[src/rtl/axil_pkg.sv]
// Shared AXI4-Lite definitions: response codes and the master engine FSM encoding.
package axil_pkg;

  localparam logic [1:0] RESP_OKAY   = 2'b00;
  localparam logic [1:0] RESP_EXOKAY = 2'b01;
  localparam logic [1:0] RESP_SLVERR = 2'b10;
  localparam logic [1:0] RESP_DECERR = 2'b11;

  typedef enum logic [2:0] {
    ST_IDLE,
    ST_WADDR,
    ST_WRESP,
    ST_RADDR,
    ST_RDATA,
    ST_RSP
  } state_t;

endpackage

[src/rtl/axil_master_engine_if.sv]
// AXI4-Lite bus bundle; master drives the address/data channels, slave the responses.
interface axil_master_engine_if #(
  parameter int ADDR_W = 32,
  parameter int DATA_W = 32
);

  logic                  AWVALID;
  logic                  AWREADY;
  logic [ADDR_W-1:0]     AWADDR;
  logic [2:0]            AWPROT;
  logic                  WVALID;
  logic                  WREADY;
  logic [DATA_W-1:0]     WDATA;
  logic [DATA_W/8-1:0]   WSTRB;
  logic                  BVALID;
  logic                  BREADY;
  logic [1:0]            BRESP;
  logic                  ARVALID;
  logic                  ARREADY;
  logic [ADDR_W-1:0]     ARADDR;
  logic [2:0]            ARPROT;
  logic                  RVALID;
  logic                  RREADY;
  logic [DATA_W-1:0]     RDATA;
  logic [1:0]            RRESP;

  modport master (
    output AWVALID, AWADDR, AWPROT, input AWREADY,
    output WVALID, WDATA, WSTRB, input WREADY,
    input BVALID, BRESP, output BREADY,
    output ARVALID, ARADDR, ARPROT, input ARREADY,
    input RVALID, RDATA, RRESP, output RREADY
  );

  modport slave (
    input AWVALID, AWADDR, AWPROT, output AWREADY,
    input WVALID, WDATA, WSTRB, output WREADY,
    output BVALID, BRESP, input BREADY,
    input ARVALID, ARADDR, ARPROT, output ARREADY,
    output RVALID, RDATA, RRESP, input RREADY
  );

endinterface

[src/rtl/axil_chan_hold.sv]
// VALID/payload hold register: raised on load, held until its handshake, then dropped.
module axil_chan_hold #(
  parameter int W = 32
) (
  input  logic         ACLK,
  input  logic         ARESETn,
  input  logic         load,
  input  logic         abort,
  input  logic         ready,
  input  logic [W-1:0] din,
  output logic         valid,
  output logic [W-1:0] dout
);

  always_ff @(posedge ACLK) begin
    if (!ARESETn) begin
      valid <= 1'b0;
      dout  <= '0;
    end else if (load) begin
      valid <= 1'b1;
      dout  <= din;
    end else if (abort || (valid && ready)) begin
      valid <= 1'b0;
    end
  end

endmodule

[src/rtl/axil_master_engine.sv]
// Single-outstanding AXI4-Lite master: one command in, one response out.
// Optional watchdog abort enabled with `define AXIL_MASTER_TIMEOUT_EN.
module axil_master_engine
  import axil_pkg::*;
#(
  parameter int         ADDR_W      = 32,
  parameter int         DATA_W      = 32,
  parameter int         TIMEOUT_CYC = 256,
  parameter logic [2:0] PROT        = 3'b000
) (
  input  logic                ACLK,
  input  logic                ARESETn,
  input  logic                cmd_valid,
  output logic                cmd_ready,
  input  logic                cmd_write,
  input  logic [ADDR_W-1:0]   cmd_addr,
  input  logic [DATA_W-1:0]   cmd_wdata,
  input  logic [DATA_W/8-1:0] cmd_wstrb,
  output logic                rsp_valid,
  input  logic                rsp_ready,
  output logic [DATA_W-1:0]   rsp_rdata,
  output logic [1:0]          rsp_resp,
  output logic                rsp_timeout,
  axil_master_engine_if.master axi
);

  localparam int STRB_W = DATA_W / 8;

  state_t              state, state_next;
  logic                accept, busy, done_now, timeout_hit;
  logic                aw_valid, w_valid, ar_valid, aw_ok, w_ok;
  logic [ADDR_W-1:0]   aw_addr, ar_addr;
  logic [DATA_W-1:0]   w_data;
  logic [STRB_W-1:0]   w_strb;
  logic [DATA_W-1:0]   rdata_q;
  logic [1:0]          resp_q;

  assign cmd_ready = (state == ST_IDLE);
  assign accept    = cmd_valid && cmd_ready;
  assign busy      = (state == ST_WADDR) || (state == ST_WRESP) ||
                     (state == ST_RADDR) || (state == ST_RDATA);
  assign done_now  = ((state == ST_WRESP) && axi.BVALID) ||
                     ((state == ST_RDATA) && axi.RVALID);

  axil_chan_hold #(.W(ADDR_W)) u_aw (
    .ACLK(ACLK), .ARESETn(ARESETn), .load(accept && cmd_write), .abort(timeout_hit),
    .ready(axi.AWREADY), .din(cmd_addr), .valid(aw_valid), .dout(aw_addr)
  );

  axil_chan_hold #(.W(DATA_W + STRB_W)) u_w (
    .ACLK(ACLK), .ARESETn(ARESETn), .load(accept && cmd_write), .abort(timeout_hit),
    .ready(axi.WREADY), .din({cmd_wdata, cmd_wstrb}), .valid(w_valid),
    .dout({w_data, w_strb})
  );

  axil_chan_hold #(.W(ADDR_W)) u_ar (
    .ACLK(ACLK), .ARESETn(ARESETn), .load(accept && !cmd_write), .abort(timeout_hit),
    .ready(axi.ARREADY), .din(cmd_addr), .valid(ar_valid), .dout(ar_addr)
  );

  assign axi.AWVALID = aw_valid;
  assign axi.AWADDR  = aw_addr;
  assign axi.AWPROT  = PROT;
  assign axi.WVALID  = w_valid;
  assign axi.WDATA   = w_data;
  assign axi.WSTRB   = w_strb;
  assign axi.ARVALID = ar_valid;
  assign axi.ARADDR  = ar_addr;
  assign axi.ARPROT  = PROT;
  assign axi.BREADY  = (state == ST_WRESP);
  assign axi.RREADY  = (state == ST_RDATA);

  // A channel counts as done once its VALID has dropped or it handshakes this cycle.
  assign aw_ok = !aw_valid || axi.AWREADY;
  assign w_ok  = !w_valid  || axi.WREADY;

`ifdef AXIL_MASTER_TIMEOUT_EN
  localparam int                CNT_W    = $clog2(TIMEOUT_CYC + 1);
  localparam logic [CNT_W-1:0] CNT_LAST = CNT_W'(TIMEOUT_CYC - 2);
  logic [CNT_W-1:0] cnt;
  logic             timeout_q;

  // Cycle k after acceptance holds cnt = k-1, so RSP is entered TIMEOUT_CYC cycles after acceptance.
  always_ff @(posedge ACLK) begin
    if (!ARESETn || accept) cnt <= '0;
    else if (busy && cnt != CNT_LAST) cnt <= cnt + 1'b1;
  end

  assign timeout_hit = busy && (cnt == CNT_LAST) && !done_now;
  assign rsp_timeout = timeout_q;
`else
  assign timeout_hit = 1'b0;
  assign rsp_timeout = 1'b0;
`endif

  always_ff @(posedge ACLK) begin
    if (!ARESETn) state <= ST_IDLE;
    else          state <= state_next;
  end

  always_comb begin
    state_next = state;
    case (state)
      ST_IDLE:  if (accept) state_next = cmd_write ? ST_WADDR : ST_RADDR;
      ST_WADDR: if (aw_ok && w_ok) state_next = ST_WRESP;
      ST_WRESP: if (axi.BVALID) state_next = ST_RSP;
      ST_RADDR: if (ar_valid && axi.ARREADY) state_next = ST_RDATA;
      ST_RDATA: if (axi.RVALID) state_next = ST_RSP;
      ST_RSP:   if (rsp_ready) state_next = ST_IDLE;
      default:  state_next = ST_IDLE;
    endcase
    if (timeout_hit) state_next = ST_RSP;
  end

  always_ff @(posedge ACLK) begin
    if (!ARESETn) begin
      rdata_q <= '0;
      resp_q  <= RESP_OKAY;
    end else if (timeout_hit) begin
      rdata_q <= '0;
      resp_q  <= RESP_SLVERR;
    end else if ((state == ST_WRESP) && axi.BVALID) begin
      rdata_q <= '0;
      resp_q  <= axi.BRESP;
    end else if ((state == ST_RDATA) && axi.RVALID) begin
      rdata_q <= axi.RDATA;
      resp_q  <= axi.RRESP;
    end
  end

`ifdef AXIL_MASTER_TIMEOUT_EN
  always_ff @(posedge ACLK) begin
    if (!ARESETn)         timeout_q <= 1'b0;
    else if (timeout_hit) timeout_q <= 1'b1;
    else if (done_now)    timeout_q <= 1'b0;
  end
`endif

  assign rsp_valid = (state == ST_RSP);
  assign rsp_rdata = rdata_q;
  assign rsp_resp  = resp_q;

endmodule
[src/flat_wrapper.sv]
// flat-port wrapper written by rule: the top's interface ports become plain ports
module axil_master_engine_flat import axil_pkg::*;
#(
  parameter int         ADDR_W      = 32,
  parameter int         DATA_W      = 32,
  parameter int         TIMEOUT_CYC = 256,
  parameter logic [2:0] PROT        = 3'b000
)
  (ACLK, ARESETn, cmd_valid, cmd_ready, cmd_write, cmd_addr, cmd_wdata, cmd_wstrb, rsp_valid, rsp_ready, rsp_rdata, rsp_resp, rsp_timeout, axi_AWVALID, axi_AWADDR, axi_AWPROT, axi_AWREADY, axi_WVALID, axi_WDATA, axi_WSTRB, axi_WREADY, axi_BVALID, axi_BRESP, axi_BREADY, axi_ARVALID, axi_ARADDR, axi_ARPROT, axi_ARREADY, axi_RVALID, axi_RDATA, axi_RRESP, axi_RREADY);
  axil_master_engine_if #(.ADDR_W(ADDR_W), .DATA_W(DATA_W)) axi_i ();
  input  logic ACLK;
  input  logic ARESETn;
  input  logic cmd_valid;
  output logic cmd_ready;
  input  logic cmd_write;
  input  logic [ADDR_W-1:0] cmd_addr;
  input  logic [DATA_W-1:0] cmd_wdata;
  input  logic [DATA_W/8-1:0] cmd_wstrb;
  output logic rsp_valid;
  input  logic rsp_ready;
  output logic [DATA_W-1:0] rsp_rdata;
  output logic [1:0] rsp_resp;
  output logic rsp_timeout;
  output wire logic [$bits(axi_i.AWVALID)-1:0] axi_AWVALID;
  output wire logic [$bits(axi_i.AWADDR)-1:0] axi_AWADDR;
  output wire logic [$bits(axi_i.AWPROT)-1:0] axi_AWPROT;
  input wire logic [$bits(axi_i.AWREADY)-1:0] axi_AWREADY;
  output wire logic [$bits(axi_i.WVALID)-1:0] axi_WVALID;
  output wire logic [$bits(axi_i.WDATA)-1:0] axi_WDATA;
  output wire logic [$bits(axi_i.WSTRB)-1:0] axi_WSTRB;
  input wire logic [$bits(axi_i.WREADY)-1:0] axi_WREADY;
  input wire logic [$bits(axi_i.BVALID)-1:0] axi_BVALID;
  input wire logic [$bits(axi_i.BRESP)-1:0] axi_BRESP;
  output wire logic [$bits(axi_i.BREADY)-1:0] axi_BREADY;
  output wire logic [$bits(axi_i.ARVALID)-1:0] axi_ARVALID;
  output wire logic [$bits(axi_i.ARADDR)-1:0] axi_ARADDR;
  output wire logic [$bits(axi_i.ARPROT)-1:0] axi_ARPROT;
  input wire logic [$bits(axi_i.ARREADY)-1:0] axi_ARREADY;
  input wire logic [$bits(axi_i.RVALID)-1:0] axi_RVALID;
  input wire logic [$bits(axi_i.RDATA)-1:0] axi_RDATA;
  input wire logic [$bits(axi_i.RRESP)-1:0] axi_RRESP;
  output wire logic [$bits(axi_i.RREADY)-1:0] axi_RREADY;
  assign axi_AWVALID = axi_i.AWVALID;
  assign axi_AWADDR = axi_i.AWADDR;
  assign axi_AWPROT = axi_i.AWPROT;
  assign axi_i.AWREADY = axi_AWREADY;
  assign axi_WVALID = axi_i.WVALID;
  assign axi_WDATA = axi_i.WDATA;
  assign axi_WSTRB = axi_i.WSTRB;
  assign axi_i.WREADY = axi_WREADY;
  assign axi_i.BVALID = axi_BVALID;
  assign axi_i.BRESP = axi_BRESP;
  assign axi_BREADY = axi_i.BREADY;
  assign axi_ARVALID = axi_i.ARVALID;
  assign axi_ARADDR = axi_i.ARADDR;
  assign axi_ARPROT = axi_i.ARPROT;
  assign axi_i.ARREADY = axi_ARREADY;
  assign axi_i.RVALID = axi_RVALID;
  assign axi_i.RDATA = axi_RDATA;
  assign axi_i.RRESP = axi_RRESP;
  assign axi_RREADY = axi_i.RREADY;
  axil_master_engine #(.ADDR_W(ADDR_W), .DATA_W(DATA_W), .TIMEOUT_CYC(TIMEOUT_CYC), .PROT(PROT)) u_core (.ACLK(ACLK), .ARESETn(ARESETn), .cmd_valid(cmd_valid), .cmd_ready(cmd_ready), .cmd_write(cmd_write), .cmd_addr(cmd_addr), .cmd_wdata(cmd_wdata), .cmd_wstrb(cmd_wstrb), .rsp_valid(rsp_valid), .rsp_ready(rsp_ready), .rsp_rdata(rsp_rdata), .rsp_resp(rsp_resp), .rsp_timeout(rsp_timeout), .axi(axi_i));
endmodule
[config.mk]
export PLATFORM = ihp-sg13g2
export DESIGN_NAME = axil_master_engine_flat
export DESIGN_NICKNAME = d
export VERILOG_FILES = /design/src/rtl/axil_pkg.sv /design/src/rtl/axil_master_engine_if.sv /design/src/rtl/axil_chan_hold.sv /design/src/rtl/axil_master_engine.sv /design/src/flat_wrapper.sv
export SDC_FILE = /design/constraint.sdc
export NUM_CORES = 1
export LEC_CHECK = 0
export BUFFER_PORTS_ARGS = -buffer_cell sg13g2_buf_2
export CORE_ASPECT_RATIO = 0.75
export CORE_MARGIN = 20
export CORE_UTILIZATION = 50
export DETAILED_ROUTE_END_ITERATION = 10
export GPL_ROUTABILITY_DRIVEN = 0
export PLACE_DENSITY = 0.81
export SLEW_MARGIN = 10
export SYNTH_ARGS = -nofsm -noshare
export SYNTH_HDL_FRONTEND = slang
export SYNTH_SLANG_ARGS = --single-unit
[constraint.sdc]
create_clock -name ACLK -period 1.73 [get_ports ACLK]
set_input_delay 0.173 -clock ACLK [delete_from_list [all_inputs] [get_ports ACLK]]
set_output_delay 0.173 -clock ACLK [all_outputs]
set_load 0.01 [all_outputs]
==> results of run 1 <==
==> metrics by stage <==
stage	hold slack [ps]	power, W
global route	7.12	0.0103
finish	6.70	0.00997
floorplan	276	0.00568
detailed placement	290	0.00595
global placement	287	0.00592
CTS	0.606	0.00996
==> cells in the final DEF, fill, tap and decap left out, types with 2 or more instances in the layout <==
master / n
o21ai_1: 3
nand2b_1: 35
dlygate4sd3_1: 59
nor2b_1: 2
nor4_1: 2
nand2_1: 100
and2_1: 71
dfrbpq_1: 140
inv_1: 19
buf_1: 49
nor2_1: 5
mux2_1: 68
buf_2: 263
tiehi: 140
tielo: 7
nand3_1: 4
or2_1: 3
nor3_1: 2
a21oi_1: 73
buf_8: 35
buf_16: 16
a22oi_1: 2
==> cell type report <==
cell class | instances | area, sq um
clock buffers | 49 | 1500
clock inverters | 12 | 65.3
fillers | 919 | 5560
inverters | 7 | 38.1
multi-input cells | 378 | 3900
flip-flops and latches | 140 | 6860
tie cells | 147 | 1070
repair buffers | 374 | 3770
==> power groups by stage <==
stage	Clock (W)	Sequential (W)	Combinational (W)
6_report	0.00394	0.00482	0.00121
4_1_cts	0.00396	0.00481	0.00119
2_1_floorplan	0	0.00487	0.000805
5_1_grt	0.00413	0.00484	0.00132
3_5_place_dp	0	0.00485	0.00110
3_3_place_gp	0	0.00484	0.00108
==> critical path: stages, from the launching register on <==
cell	delay, ps
dfrbpq_1	240
nor2_2	110
nand4_1	230
buf_1	240
buf_1	240
mux2_1	200
and2_1	100
==> worst paths after layout <==
kind	end
max	u_core.u_aw.dout[12]
min	u_core.u_ar.dout[11]
max reg2reg	u_core.u_aw.dout[12]
min reg2reg	u_core.rsp_rdata[10]
==> flip-flops by register name, summed over array words and instances, names as in the netlist <==
name	count
u_core.u_aw.dout	32
u_core.rsp_rdata	32
u_core.state	3
u_core.u_aw.valid	1
u_core.u_ar.valid	1
u_core.rsp_resp	2
u_core.u_w.valid	1
u_core.u_w.dout	36
u_core.u_ar.dout	32
==> cell families (layout without fill, tap and decap cells) <==
kind of cell           after synthesis  after routing  share of synthesized area [%]
AND/OR/NAND/NOR                    231            231                           16.5
flip-flops                         140            140                           58.1
AO/OA/AOI/OAI                       79             79                           6.14
multiplexers                        68             68                           10.5
buffers and inverters               56            442                           8.67
other                                2            147                          0.123
==> per-layer routing <==
metal   share of wire [%]  up-vias  wire length [um]  track usage, %
Metal4                3.9        6              1210           0.394
Metal1                  -     2898                 -               -
Metal5              0.088        -                27               0
Metal3                 38      175             11800            15.0
Metal2                 58     2613             17700            29.3
==> what timing repair did <==
item                                   CTS  global route
endpoints found under the hold margin   59             0
hold buffers                            59             0
setup buffers                            0             0
==> impl_results.md, run 1 <==
* Final Hold Vio Count at 0
* Starting Density at 51.8%
* WP data arrival at 1730 ps
* Vias at 5692
* Fin crit share at 86.0%
* Die width at 217 um
* Hold/Removal Path Class: in2reg
* Area contributors post-synth: dfrbpq_1 (58%), mux2_1 (10%), nand2_1 (6.2%), a21oi_1 (5.6%), and2_1 (5.5%)
* Pins Over Slew Limit at 0
* Sequential fraction of the synthesis area at 58.1%
* CP max FO at 8
* Total congestion overflow at 0
* Fmax at 0.672 GHz
* Pwr/cell area at 580 nW/um^2
* Violated checks: fanout limit
* Int Power at 0.00813 W
* Placed Instances at 987
* RSZ-0062 raised after global routing: false
* Synth Cell Area at 11800 sq um
* Synth unique cells at 31
* CP startpoint: u_core.state[2]
* Drt first-iter violations at 221
* Clock sink total at 140
* Pin count of the biggest net entering global routing at 17
* DRC Markers at 0
* Synth top area share at 58.1%
* Worst skew pair latency at 360 ps
* Syn Inst Count at 576
* Fin util at 75.6%
* Reg-to-reg startpoint: u_core.state[2]
* Clock buffer depth at 3
* Status: finished with violations
* Max-fanout violation count at 1
* Detailed Place HPWL at 21700 um
* Max-cap violations at 0
* Vias/cell at 5.14
* CTS root buffer: buf_8
* Final setup viols at 0
* Most numerous cell in the Yosys netlist: dfrbpq_1
* Worst slack at placement at 263 ps
* Post-route design area at 17200 sq um
* Port buffer count at 254
* WHS Path Cells at 3
* Antenna viol nets, final at 0
* CP Class: reg2reg
* Top cells by count, synth: dfrbpq_1 (140), nand2_1 (100), a21oi_1 (73)
* Maximum vdd drop at 11.1 mV
* First-pass GRT wire length at 45700 um
* Combinational Power Share at 12.2%
* CTS clk-pin slew, worst paths at 30 ps
* Main synth FF type: dfrbpq_1
* Leak at 499 nW
* Startpoint types: flip-flop
* Area after DPL at 14700 sq um
* CTS tree: done
* ANT cells at 0
* Layout net count at 1211
* #FFs+latches synth at 140
* FP Rows at 34
* Required @ worst endpoint at 1970 ps
* Clock Skew at 7.21 ps
* I/O pin cnt at 262
* Die H at 173 um
* Syn. warnings at 1
* Layout cell share with drive strength beyond 1 at 28.8%
* R2R cell count at 6
* Leading area contributor after synthesis: dfrbpq_1
* CP Capture Type: flip-flop
* Finished Layout Cells at 1107
* Min-delay src: cmd_addr[11]
* Total track usage at 10.8%
* Antenna violations before repair at 0
* Setup TNS at 0 ps
* Syn avg cell area at 20.5 sq um
* Vias in the first global route at 5967
* Sw frac at 18.5%
* Avg WL per Cell at 27.8 um
* Final setup margin at 243 ps
* H-Tree Depth at 5
* Sequential share of power at 48.3%
* # resized after CTS at 0
* Clock share of power at 39.5%
* Relative slew slack at 82.4%
* Num CTS Buffers at 49
* Core Footprint at 22800 sq um
* Period minus WS final at 1490 ps
* Final WL at 30800 um
* Synth-to-Final Area Change at 45.8%
* Pre-antenna DRT Iters at 4
* Slew @ Worst Pin at 440 ps
* Die footprint at 37600 sq um
* R2R setup slack at 240 ps
* N_taps at 0
* P_sw at 0.00184 W
Note: power is estimated with default switching activity, not from simulation.
==> run 2, diff against run 1 <==
--- a/config.mk
+++ b/config.mk
@@ -5,13 +5,13 @@
 export SDC_FILE = /design/constraint.sdc
 export NUM_CORES = 1
 export LEC_CHECK = 0
-export BUFFER_PORTS_ARGS = -buffer_cell sg13g2_buf_2
 export CORE_ASPECT_RATIO = 0.75
 export CORE_MARGIN = 20
 export CORE_UTILIZATION = 50
 export DETAILED_ROUTE_END_ITERATION = 10
+export DONT_BUFFER_PORTS = 1
 export GPL_ROUTABILITY_DRIVEN = 0
-export PLACE_DENSITY = 0.81
+export PLACE_DENSITY = 0.68
 export SLEW_MARGIN = 10
 export SYNTH_ARGS = -nofsm -noshare
 export SYNTH_HDL_FRONTEND = slang
==> run 2 against run 1 <==
  * Global-route usage fell by 0.82 points
  * Critical path type unchanged
  * Final cell count fell by 18%
  * The run still ends with fanout limit unresolved
  * Sequential share of layout area rose by 3.6 points
  * Sequential cell count did not move
  * Fmax fell by 5.4%
  * Clock power barely moved
  * Highest routed layer is now Metal4
  * Largest power group unchanged
  * Combinational power fell by 20%
  * Non-clock buffer count fell by 203
  * Critical path depth rose by 1
  * Via count fell by 11%
==> impl_results.md, run 2 (synthesis results as in run 1) <==
* Die width at 217 um (unchanged)
* RSZ-0062 raised after global routing: false
* Int Power at 0.00803 W (-1.3%)
* Top reg by flops: u_core.u_w.dout
* Die footprint at 37600 sq um (unchanged)
* Final Hold Vio Count at 0 (unchanged)
* Hold/Removal Path Class: in2reg
* ANT cells at 0 (unchanged)
* Die H at 173 um (unchanged)
* N_taps at 0 (unchanged)
* CTS tree: done
* Final WL at 30000 um (-2.4%)
* Max-fanout violation count at 1 (unchanged)
* Port buffer count at 0 (-100%)
* Required @ worst endpoint at 1970 ps (about the same)
* Combinational Power Share at 9.8% (-2.4 points)
* Startpoint types: flip-flop
* Register area at 6860 sq um (unchanged)
* Violated checks: fanout limit
* Pin count of the biggest net entering global routing at 71 (+54)
* P_sw at 0.00181 W (-1.6%)
* Layout net count at 1008 (-17%)
* H-Tree Depth at 5 (unchanged)
* CP Capture Type: flip-flop
* R2R setup slack at 160 ps (-90 ps)
* Pre-antenna DRT Iters at 4 (unchanged)
* Avg WL per Cell at 33.2 um (+20%)
* Layout cell share with drive strength beyond 1 at 7.19% (-22 points)
* Final setup viols at 0 (unchanged)
* Synth-to-Final Area Change at 33.7%
* Clock share of power at 40.2% (+0.7 points)
* Clock sink total at 140 (unchanged)
* Setup TNS at 0 ps (unchanged)
* Antenna violations before repair at 0 (unchanged)
* I/O pin cnt at 262 (unchanged)
* Area after DPL at 12300 sq um (-16%)
* Detailed Place HPWL at 20100 um (-7.1%)
* Fin crit share at 90.9% (+4.9 points)
* CTS root buffer: buf_8
* Leak at 580 nW (+16%)
* First-pass GRT wire length at 41800 um (-8.7%)
* Worst skew pair latency at 370 ps (about the same)
* Period minus WS final at 1570 ps (+85.6 ps)
* Total Power at 0.00984 W (-1.3%)
* Max reg flops at 36 (unchanged)
* Fillers at 940 (+2.3%)
* Final setup margin at 157 ps (-85.6 ps)
* Hold WS at 16.2 ps (+9.52 ps)
* Max-cap violations at 0 (unchanged)
* Post-route design area at 15800 sq um (-8.3%)
* CTS clk-pin slew, worst paths at 30 ps (about the same)
* Commonest cells after routing, fill and taps aside: dfrbpq_1 (140), tiehi (140), dlygate4sd3_1 (111)
* Sequential share of power at 50.0% (+1.7 points)
* Clock buffer depth at 3 (unchanged)
* Total congestion overflow at 0 (unchanged)
* CP max FO at 8 (unchanged)
* WP data arrival at 1820 ps (+90 ps)
* Pins Over Slew Limit at 0 (unchanged)
* Status: finished with violations
* FP Rows at 34 (unchanged)
* # resized after CTS at 0 (unchanged)
* CP Class: reg2reg
* Num CTS Buffers at 49 (unchanged)
* Vias at 5077 (-11%)
* Fmax at 0.636 GHz (-5.4%)
* Core Footprint at 22800 sq um (unchanged)
* Total track usage at 9.94% (-0.82 points)
* Pwr/cell area at 624 nW/um^2 (+7.6%)
* Slew @ Worst Pin at 255 ps (-185 ps)
* Vias/cell at 5.62 (+9.2%)
* Vias in the first global route at 5026 (-16%)
* Area of the multi-input gates at 3900 sq um (unchanged)
* Relative slew slack at 89.8% (+7.4 points)
* Antenna viol nets, final at 0 (unchanged)
* Starting Density at 51.8% (unchanged)
* Sw frac at 18.4% (-0.051 points)
* DRC Markers at 0 (unchanged)
* Maximum vdd drop at 7.92 mV (-29%)
* Clock Skew at 18.0 ps (+10.7 ps)
* Drt first-iter violations at 281 (+27%)
* Worst slack at placement at 332 ps (+68.7 ps)
run 2: cell types whose count changed in the layout (fill, tap and decap cells not counted), sizes merged:
cell	previous run	this run
buf	364	109
dlygate4sd3	59	111
run 2: final timing paths:
kind | to | startpoint | depth (start not counted)
worst max register to register | u_core.u_w.dout[24] | u_core.state[2] | 7
worst min-delay path | u_core.u_w.dout[15] | cmd_wdata[11] | 2
worst max-delay path | u_core.u_w.dout[24] | u_core.state[2] | 7
worst min register to register | u_core.u_ar.dout[9] | u_core.u_ar.dout[9] | 2
run 2: worst max-delay path: stages, from the launching register on:
cell           delay (ps)
dfrbpq_1              240
nor2_2                110
nand4_1               150
buf_2                 160
buf_1                 170
mux2_1                170
and2_1                 80
dlygate4sd3_1         350
run 2: cell type report:
cell class / instances / area share (%)
Clock buffer: 49 / 9.54
Clock inverter: 12 / 0.414
Multi-Input combinational cell: 378 / 24.7
Inverter: 7 / 0.242
Sequential cell: 140 / 43.5
Timing Repair Buffer: 171 / 14.8
Tie cell: 147 / 6.76
run 2: metrics by stage:
step / cells / utilization [%]
after detailed placement: 718 / 54.0
after global routing: 904 / 69.3
after global placement: 718 / 54.0
final: 904 / 69.3
after CTS: 871 / 67.5
after floorplan: 721 / -
run 2: per-layer routing:
layer   track usage [%]  up-vias  wire [um]
Metal1                -     2502          -
Metal2             26.1     2422      16600
Metal3             14.6      153      12300
Metal4            0.464        0       1140
Metal5                0        -          0
run 2: what timing repair did:
action,CTS,global route
hold buffers,92,19
setup buffers,0,2
hold endpoints to repair,138,19
setup endpoints to repair,0,3
run 2: power groups by stage:
stage                     combinational (W)  sequential [W]  clock (W)
after floorplan                    0.000805         0.00487          0
final                              0.000967         0.00492    0.00395
after global routing                0.00105         0.00494    0.00415
after global placement             0.000708         0.00495          0
after CTS                          0.000902         0.00492    0.00396
after detailed placement           0.000738         0.00496          0
==> run 3, diff against run 2 <==
--- a/config.mk
+++ b/config.mk
@@ -7,11 +7,12 @@
 export LEC_CHECK = 0
 export CORE_ASPECT_RATIO = 0.75
 export CORE_MARGIN = 20
-export CORE_UTILIZATION = 50
+export CORE_UTILIZATION = 55
+export CTS_BUF_LIST = sg13g2_buf_16
 export DETAILED_ROUTE_END_ITERATION = 10
 export DONT_BUFFER_PORTS = 1
 export GPL_ROUTABILITY_DRIVEN = 0
-export PLACE_DENSITY = 0.68
+export PLACE_DENSITY = 0.74
 export SLEW_MARGIN = 10
 export SYNTH_ARGS = -nofsm -noshare
 export SYNTH_HDL_FRONTEND = slang
==> run 3 against run 2 <==
  * The flow finishes with violations (hold timing, fanout limit)
  * Global-route usage rose by 0.82 points
  * Non-clock buffer count fell by 62
  * Final cell count fell by 6.9%
  * Utilization rose by 6.5 points
  * Hold slack got worse by 29 ps
  * Combinational power fell by 12%
  * Via count fell by 4.8%
  * Total power rose by 15%
  * Critical path type unchanged
  * Critical endpoint is now u_core.rsp_rdata[0]
==> impl_results.md, run 3 (synthesis results as in run 1) <==
* CP cell instances: buf_1 > buf_1 > nand3b_1 > buf_4 > buf_1 > nand2_1 > a21oi_1
* Final Hold Vio Count at 13 (+13)
* Total congestion overflow at 0 (unchanged)
* Die width at 209 um (-3.8%)
* CTS root buffer: buf_16
* CP max FO at 8 (unchanged)
* Pwr/cell area at 730 nW/um^2 (+17%)
* Setup TNS at 0 ps (unchanged)
* Slew @ Worst Pin at 349 ps (+93.8 ps)
* Total track usage at 10.8% (+0.82 points)
* Final WL at 28700 um (-4.5%)
* Starting Density at 57.7% (+5.9 points)
* Startpoint types: flip-flop
* Violated checks: hold timing, fanout limit
* Fmax at 0.666 GHz (+4.7%)
* Required @ worst endpoint at 1860 ps (-110 ps)
* CTS tree: done
* CP endpoint: u_core.rsp_rdata[0]
* Die H at 167 um (-3.6%)
* Buf/Inv on CP at 4 (+1)
* Max-cap violations at 0 (unchanged)
* P_sw at 0.00200 W (+10%)
* Num CTS Buffers at 49 (unchanged)
* Int Power at 0.00930 W (+16%)
* Final setup viols at 0 (unchanged)
* Layout net count at 946 (-6.2%)
* Clock share of power at 48.9% (+8.7 points)
* R2R cell count at 7 (unchanged)
* Detailed Place HPWL at 19900 um (-1.5%)
* Clock buffer depth at 3 (unchanged)
* Hold/Removal Path Class: in2reg
* Critical path's slowest cell: dfrbpq_1
* Pins Over Slew Limit at 0 (unchanged)
* Top reg by flops: u_core.u_w.dout
* Drt first-iter violations at 305 (+8.5%)
* # resized after CTS at 0 (unchanged)
* Pin count of the biggest net entering global routing at 28 (-61%)
* Reg-to-reg startpoint: u_core.state[0]
* FP Rows at 32 (-5.9%)
* Clock sink total at 140 (unchanged)
* Max reg flops at 36 (unchanged)
* R2R Path End: u_core.rsp_rdata[0]
* Relative slew slack at 86.1% (-3.7 points)
* Layout cell share with drive strength beyond 1 at 6.89% (-0.30 points)
* H-Tree Depth at 5 (unchanged)
* RSZ-0062 raised after global routing: false
* Maximum vdd drop at 8.77 mV (+11%)
* Status: finished with violations
* First-pass GRT wire length at 41400 um (-0.78%)
* Worst skew pair latency at 290 ps (-80 ps)
* WHS Path Cells at 1 (-1)
* Fillers at 776 (-17%)
* CP startpoint: u_core.state[0]
* Sw frac at 17.7% (-0.71 points)
* ANT cells at 0 (unchanged)
* Sequential share of power at 43.5% (-6.5 points)
* Hold WS at -13.0 ps (-29.3 ps)
* Antenna violations before repair at 0 (unchanged)
* Setup repair bufs after CTS at 0 (unchanged)
* Leak at 451 nW (-22%)
* DRC Markers at 0 (unchanged)
* Die footprint at 34900 sq um (-7.2%)
* Commonest cells after routing, fill and taps aside: dfrbpq_1 (140), tiehi (140), nand2_1 (100)
* Antenna viol nets, final at 0 (unchanged)
* Core Footprint at 20400 sq um (-10%)
* R2R setup slack at 230 ps (+70 ps)
* Pre-antenna DRT Iters at 5 (+1)
* Slowest stage delay, CP at 210 ps (-140 ps)
* Total Power at 0.0113 W (+15%)
* Most frequent CP cell: buf_1
* Max-fanout violation count at 1 (unchanged)
* Avg WL per Cell at 34.1 um (+2.5%)
* Clock Skew at 9.38 ps (-8.58 ps)
* Vias/cell at 5.74 (+2.2%)
* Vias at 4831 (-4.8%)
* N_taps at 0 (unchanged)
* Port buffer count at 0 (unchanged)
* WP data arrival at 1630 ps (-190 ps)
* Hold_buf cts at 54 (-41%)
* Vias in the first global route at 4873 (-3.0%)
* Crit-path leading delay family: buffers and inverters
* Synth-to-Final Area Change at 31.2%
* Fin crit share at 86.8% (-4.1 points)
* CP Capture Type: flip-flop
* CP Class: reg2reg
* Crit path depth at 7 (unchanged)
* I/O pin cnt at 262 (unchanged)
* CTS clk-pin slew, worst paths at 20 ps (about the same)
* Period minus WS final at 1500 ps (-71.0 ps)
* Combinational Power Share at 7.6% (-2.2 points)
-- run 3: cell count changes in the layout (fill, tap and decap cells not counted), sizes merged --
| cell | before | now |
|---|---|---|
| dlygate4sd3 | 111 | 55 |
| buf | 109 | 103 |
-- run 3: layer usage --
metal   GRT usage [%]  vias to the layer above  share of wire, %  routed length [um]
Metal5              0                        -              0.16                  46
Metal1              -                     2389                 -                   -
Metal4          0.229                        2               3.3                 952
Metal2           27.5                     2300                53               15100
Metal3           16.7                      140                44               12500
-- run 3: how the worst min path moves through the flow --
stage	from	end
3_5_place_dp	axi_RDATA[31]	u_core.rsp_rdata[31]
2_1_floorplan	axi_RDATA[0]	u_core.rsp_rdata[0]
4_1_cts	axi_RDATA[14]	u_core.rsp_rdata[14]
6_report	ARESETn	u_core.u_aw.dout[23]
5_1_grt	axi_RDATA[16]	u_core.rsp_rdata[16]
3_3_place_gp	axi_RDATA[30]	u_core.rsp_rdata[30]
-- run 3: cell type report --
class / instances / area, sq um / area share [%]
clock buffer: 49 / 2220 / 14.4
clock inverter: 12 / 65.3 / 0.422
inverter: 7 / 38.1 / 0.246
multi-input combinational: 378 / 3900 / 25.2
sequential: 140 / 6860 / 44.3
tie: 147 / 1070 / 6.89
timing repair buffer: 109 / 1320 / 8.56
-- run 3: power groups by stage --
stage / sequential [W] / clock (W) / combinational [W]
floorplan: 0.00487 / 0 / 0.000805
global placement: 0.00495 / 0 / 0.000692
detailed placement: 0.00495 / 0 / 0.000720
CTS: 0.00493 / 0.00553 / 0.000824
global route: 0.00495 / 0.00570 / 0.000930
finish: 0.00492 / 0.00553 / 0.000853
-- run 3: stage by stage --
step,util [%],cells,hold slack (ps),setup slack (ps),area [sq um]
2_1_floorplan,-,721,276,675,12900
3_3_place_gp,59.9,719,281,408,12200
3_5_place_dp,59.9,719,284,371,12200
4_1_cts,75.4,834,0.0665,329,15400
5_1_grt,75.7,842,4.86,111,15500
6_report,75.7,842,-13.0,228,15500
